==> config.mk <==
export PLATFORM = ihp-sg13g2
export DESIGN_NAME = affine_to_jacobian
export DESIGN_NICKNAME = d
export VERILOG_FILES = /design/src/rtl/affine_to_jacobian.sv
export SDC_FILE = /design/constraint.sdc
export NUM_CORES = 2
export LEC_CHECK = 0
export BUFFER_PORTS_ARGS = -buffer_cell sg13g2_buf_2
export CAP_MARGIN = 20
export CORE_UTILIZATION = 30
export CTS_CLUSTER_DIAMETER = 60
export DETAILED_ROUTE_END_ITERATION = 8
export GPL_TIMING_DRIVEN = 0
export PLACE_DENSITY_LB_ADDON = 0.15
export SETUP_SLACK_MARGIN = 0.15
export SLEW_MARGIN = 20
export SYNTH_ARGS = -nofsm -noshare
export SYNTH_HDL_FRONTEND = slang
export SYNTH_HIERARCHICAL = 1
export SYNTH_SLANG_ARGS = --single-unit
==> constraint.sdc <==
create_clock -name clk -period 1.4 [get_ports clk]
set_input_delay 0.28 -clock clk [delete_from_list [all_inputs] [get_ports clk]]
set_output_delay 0.28 -clock clk [all_outputs]
set_load 0.03 [all_outputs]
==> src/rtl/affine_to_jacobian.sv <==
// Affine -> Jacobian conversion for secp256k1 with a random-Z blinding option.
// Blinding is built only when AFFINE_TO_JACOBIAN_BLIND_EN is defined; otherwise (x, y) -> (x, y, 1).

module mod_mul (
  input  logic         clk,
  input  logic         rst,
  input  logic         start,
  input  logic [255:0] a,
  input  logic [255:0] b,
  output logic         done,
  output logic [255:0] result
);
  localparam logic [256:0] P = {1'b0, 256'hFFFFFFFF_FFFFFFFF_FFFFFFFF_FFFFFFFF_FFFFFFFF_FFFFFFFF_FFFFFFFE_FFFFFC2F};

  logic [255:0] a_q, b_q, acc_q, acc_d;
  logic [8:0]   cnt_q;
  logic         run_q, done_q;
  logic [256:0] dbl, dbl_r, sum, sum_r;

  // MSB-first double-and-add; each partial stays below P, so one conditional subtract suffices
  always_comb begin
    dbl   = {acc_q, 1'b0};
    dbl_r = (dbl >= P) ? dbl - P : dbl;
    sum   = dbl_r + {1'b0, a_q};
    sum_r = (sum >= P) ? sum - P : sum;
    acc_d = b_q[255] ? sum_r[255:0] : dbl_r[255:0];
  end

  always_ff @(posedge clk) begin
    if (rst) begin
      a_q    <= '0;
      b_q    <= '0;
      acc_q  <= '0;
      cnt_q  <= '0;
      run_q  <= 1'b0;
      done_q <= 1'b0;
    end else begin
      done_q <= 1'b0;
      if (start) begin
        a_q   <= a;
        b_q   <= b;
        acc_q <= '0;
        cnt_q <= 9'd256;
        run_q <= 1'b1;
      end else if (run_q) begin
        acc_q <= acc_d;
        b_q   <= {b_q[254:0], 1'b0};
        cnt_q <= cnt_q - 9'd1;
        if (cnt_q == 9'd1) begin
          run_q  <= 1'b0;
          done_q <= 1'b1;
        end
      end
    end
  end

  assign done   = done_q;
  assign result = acc_q;
endmodule

module affine_to_jacobian (
  input  logic         clk,
  input  logic         rst_n,
  input  logic         start,
  input  logic [255:0] x_affine,
  input  logic [255:0] y_affine,
  input  logic [255:0] z_rand,
  output logic [255:0] Xj,
  output logic [255:0] Yj,
  output logic [255:0] Zj,
  output logic         busy,
  output logic         done,
  output logic         z_fixup
);
  typedef enum logic [2:0] {IDLE, SQ, CU, MX, MY, FIN} state_t;

  state_t       state_q, state_d;
  logic [255:0] x_q, x_d, y_q, y_d, z_q, z_d;
  logic [255:0] Xj_q, Xj_d, Yj_q, Yj_d, Zj_q, Zj_d;
  logic         busy_q, busy_d, done_q, done_d, fix_q, fix_d;

`ifdef AFFINE_TO_JACOBIAN_BLIND_EN
  logic [255:0] z2_q, z2_d, z3_q, z3_d;
  logic [255:0] mul_a, mul_b, mul_res;
  logic         mst_q, mst_d, mul_done, mul_ack;

  mod_mul u_mul (
    .clk    (clk),
    .rst    (~rst_n),
    .start  (mst_q),
    .a      (mul_a),
    .b      (mul_b),
    .done   (mul_done),
    .result (mul_res)
  );

  // a done coinciding with our own start pulse cannot belong to this request
  assign mul_ack = mul_done && !mst_q;
`else
  logic unused_z;
  assign unused_z = ^z_rand;
`endif

  always_comb begin
    state_d = state_q;
    x_d     = x_q;
    y_d     = y_q;
    z_d     = z_q;
    Xj_d    = Xj_q;
    Yj_d    = Yj_q;
    Zj_d    = Zj_q;
    busy_d  = busy_q;
    done_d  = 1'b0;
    fix_d   = fix_q;
`ifdef AFFINE_TO_JACOBIAN_BLIND_EN
    z2_d    = z2_q;
    z3_d    = z3_q;
    mst_d   = 1'b0;
    mul_a   = z_q;
    mul_b   = z_q;
`endif
    case (state_q)
      IDLE: if (start) begin
        busy_d = 1'b1;
        fix_d  = 1'b0;
        if (x_affine == '0 && y_affine == '0) begin
          x_d     = 256'd1;
          y_d     = 256'd1;
          z_d     = '0;
          state_d = FIN;
        end else begin
          x_d = x_affine;
          y_d = y_affine;
`ifdef AFFINE_TO_JACOBIAN_BLIND_EN
          z_d     = (z_rand == '0) ? 256'd1 : z_rand;
          fix_d   = (z_rand == '0);
          mst_d   = 1'b1;
          state_d = SQ;
`else
          z_d     = 256'd1;
          state_d = FIN;
`endif
        end
      end
`ifdef AFFINE_TO_JACOBIAN_BLIND_EN
      SQ: begin
        mul_a = z_q;
        mul_b = z_q;
        if (mul_ack) begin
          z2_d    = mul_res;
          mst_d   = 1'b1;
          state_d = CU;
        end
      end
      CU: begin
        mul_a = z2_q;
        mul_b = z_q;
        if (mul_ack) begin
          z3_d    = mul_res;
          mst_d   = 1'b1;
          state_d = MX;
        end
      end
      MX: begin
        mul_a = x_q;
        mul_b = z2_q;
        if (mul_ack) begin
          x_d     = mul_res;
          mst_d   = 1'b1;
          state_d = MY;
        end
      end
      MY: begin
        mul_a = y_q;
        mul_b = z3_q;
        if (mul_ack) begin
          y_d     = mul_res;
          state_d = FIN;
        end
      end
`endif
      FIN: begin
        // results land on the outputs together with done
        Xj_d    = x_q;
        Yj_d    = y_q;
        Zj_d    = z_q;
        done_d  = 1'b1;
        busy_d  = 1'b0;
        state_d = IDLE;
      end
      default: state_d = IDLE;
    endcase
  end

  always_ff @(posedge clk) begin
    if (!rst_n) begin
      state_q <= IDLE;
      x_q     <= '0;
      y_q     <= '0;
      z_q     <= '0;
      Xj_q    <= '0;
      Yj_q    <= '0;
      Zj_q    <= '0;
      busy_q  <= 1'b0;
      done_q  <= 1'b0;
      fix_q   <= 1'b0;
`ifdef AFFINE_TO_JACOBIAN_BLIND_EN
      z2_q    <= '0;
      z3_q    <= '0;
      mst_q   <= 1'b0;
`endif
    end else begin
      state_q <= state_d;
      x_q     <= x_d;
      y_q     <= y_d;
      z_q     <= z_d;
      Xj_q    <= Xj_d;
      Yj_q    <= Yj_d;
      Zj_q    <= Zj_d;
      busy_q  <= busy_d;
      done_q  <= done_d;
      fix_q   <= fix_d;
`ifdef AFFINE_TO_JACOBIAN_BLIND_EN
      z2_q    <= z2_d;
      z3_q    <= z3_d;
      mst_q   <= mst_d;
`endif
    end
  end

  assign Xj      = Xj_q;
  assign Yj      = Yj_q;
  assign Zj      = Zj_q;
  assign busy    = busy_q;
  assign done    = done_q;
  assign z_fixup = fix_q;
endmodule

==> results.json <==
{
  "status": "finished, violations left",
  "failed_checks": "max-fanout violations, negative setup slack",
  "routed_via_density": 5.09,
  "synth_top_cells_by_count": "nand2_1 (1534), dfrbpq_1 (1029), a21oi_1 (1024), nand2b_1 (514), buf_1 (383)",
  "vdd_ir_drop_max_v": 0.0542,
  "tritoncts": "built",
  "hold_path.startpoint": "x_affine[0]",
  "final_cells": 8405,
  "cell_variety_after_synth": 20,
  "synth.area.top_cells": "dfrbpq_1 (60%), nand2_1 (13%), a21oi_1 (11%)",
  "syn_to_final_growth_pct": 57.6,
  "crit_required_ps": 1710,
  "die-width_um": 563,
  "most_numerous_cell_in_the_yosys_netlist": "nand2_1",
  "layout_min_cycle_time_ps": 1620,
  "yosys_most_used_dff": "dfrbpq_1",
  "place_inst": 7538,
  "dr_total_vias": 42796,
  "clkSlewWorstSetupHoldPaths_ps": 30,
  "average_routed_wire_per_standard_cell_um": 33.3,
  "tightest_slew_ps": 586,
  "portBuffers": 1028,
  "grt_start_max_net_pins": 17,
  "max_cap_violations": 0,
  "worstSkewPairLatency_ps": 440,
  "max_freq_mhz": 616,
  "worst_rel_slew_slack_pct": 76.6,
  "clock_buffers_created_by_tritoncts": 206,
  "setup_repair_after_global_routing_missed_its_margin": "yes",
  "drt.antenna.violating_nets": 0,
  "gr-total-overflow": 0,
  "grt_use_total_pct": 11.0,
  "synth_seq_cells": 1029,
  "critical_path.endpoint_type": "flop",
  "critPathMaxFanout": 2,
  "synth-warning-count": 3,
  "n_tap_cell": 0,
  "ctsLongestPathBuffers": 4,
  "setup-violations-final": 3,
  "worstPathArrival_ps": 1930,
  "root_buffer": "buf_16",
  "finalNetCount": 9084,
  "syn-mean-instance-area_sq_um": 17.1,
  "die_area_sq_um": 317000,
  "gpl_wtd_cong": 0.605,
  "post-route-period-util_pct": 116,
  "initial_drt_pass_iterations": 5,
  "cellLeakagePower_nw": 10000,
  "reg2reg_from": "state_q[0]",
  "criticalPathCategory": "in2reg",
  "drc_errors": 0,
  "syn-instance-count": 4887,
  "initial_core_util_pct": 30.2,
  "maxSlewViolCount": 0,
  "dp_worst_setup_slack_ps": -1060,
  "floorplan.die.height_um": 563,
  "placed_cell_area_sq_um": 105000,
  "core_sq_um": 277000,
  "fill_cells": 16301,
  "report.final.hold_viol_count": 0,
  "clkSinkCount": 1029,
  "fanout_violations": 1,
  "synth-seq-area-share_pct": 60.4,
  "via_count_of_the_first_global_routing_pass": 45299,
  "synth_largest_area_cell": "dfrbpq_1",
  "place_hpwl_um": 225000,
  "grt_antenna_before_repair": 16,
  "cp-start-kind": "primary input",
  "drt-total-wl_um": 280000,
  "power-per-cell-area_nw_per_um2": 637,
  "final_layout_size_suffix_gt1_share_pct": 27.0,
  "htreeDepth": 5,
  "core.rowCount": 139,
  "portion_of_synthesized_cell_area_occupied_by_the_leading_cell_type_pct": 60.4,
  "timing.hold.worst.class": "in2reg",
  "final_util_pct": 47.5,
  "final_cell_area_sq_um": 132000,
  "setup_ws_ps": -223,
  "grt_first_pass_wirelength_um": 386000,
  "initialDrtViolationCount": 2236,
  "hold-worst-slack_ps": 114,
  "pin_count": 1542,
  "finalClockSkew_ps": 10.3,
  "crit_start": "y_affine[112]",
  "antennaDiodeCount": 0,
  "synth.cell_area_sq_um": 83500
}
[cell type report]
| type | instances | area, sq um | share of cell area [%] |
|---|---|---|---|
| tie | 1285 | 9330 | 7.09 |
| inverter | 1 | 5.44 | 0.00414 |
| buffer | 600 | 6880 | 5.23 |
| sequential | 1029 | 50400 | 38.3 |
| clock buffer | 237 | 10400 | 7.87 |
| clock inverter | 63 | 428 | 0.325 |
| timing repair buffer | 1935 | 24300 | 18.5 |
| multi-input combinational | 3255 | 29900 | 22.7 |
[flip-flops by register name, summed over array words and instances (netlist names)]
name	cells
Yj	256
z_q	1
Xj	256
x_q	256
busy	1
Zj	1
done	1
y_q	256
state_q	1
[metal layers]
metal	GRT usage, %	wire length (um)	vias to the layer above
Metal3	19.2	133000	732
Metal4	0.502	8430	16
Metal5	0	102	-
Metal2	24.7	138000	19710
Metal1	-	-	22338
[layout by cell type (no fill, tap or decap), drive strengths merged]
| cell type | netlist | layout |
|---|---|---|
| buf | 600 | 2262 |
| nand2 | 1534 | 1534 |
| tiehi | 1 | 1029 |
| dfrbpq | 1029 | 1029 |
| a21oi | 1026 | 1026 |
| nand2b | 514 | 514 |
| dlygate4sd3 | 0 | 510 |
| tielo | 1 | 256 |
| nor4 | 136 | 136 |
| inv | 1 | 64 |
| nand4 | 34 | 34 |
| nor2 | 4 | 4 |
| o21ai | 3 | 3 |
| nor3 | 1 | 1 |
| and2 | 1 | 1 |
| nor2b | 1 | 1 |
| or2 | 1 | 1 |
[critical path, cell delays in order]
cell,delay (ps)
buf_2,80
nor4_1,250
nand4_1,290
nor4_2,490
nand4_1,200
buf_2,130
or2_1,140
a21oi_2,60
[report_power, final]
part           internal (mW)  switching, mW
sequential              41.2          0.378
clock                   23.9           10.9
combinational           3.54           3.89
[logic make-up after synthesis]
| kind of cell | Yosys count | synth area share, % |
|---|---|---|
| AND/OR/NAND/NOR | 2226 | 22.6 |
| other | 2 | 0.0174 |
| flip-flops | 1029 | 60.4 |
| buffers and inverters | 601 | 5.86 |
| AO/OA/AOI/OAI | 1029 | 11.2 |
[through the flow]
stage,TNS [ps],total power [mW]
5_1_grt,-1080,86.0
3_5_place_dp,-598990,47.0
4_1_cts,-739,83.1
6_report,-648,83.8
2_1_floorplan,0,44.6
3_3_place_gp,-85780,46.6
[final timing paths]
path,slack [ps],to,depth (start not counted)
setup / recovery,-220,x_q[0],8
hold / removal,110,x_q[0],3
setup reg to reg,130,x_q[77],12
hold reg to reg,290,Xj[241],2
[what timing repair did]
action,4_1_cts,5_1_grt
resized for setup,454,619
endpoints found under the setup margin,1020,692
hold endpoints to repair,511,0
setup buffers,24,33
pin swaps,13,150
hold buffers,510,0
Note: power is estimated with default switching activity, not from simulation.
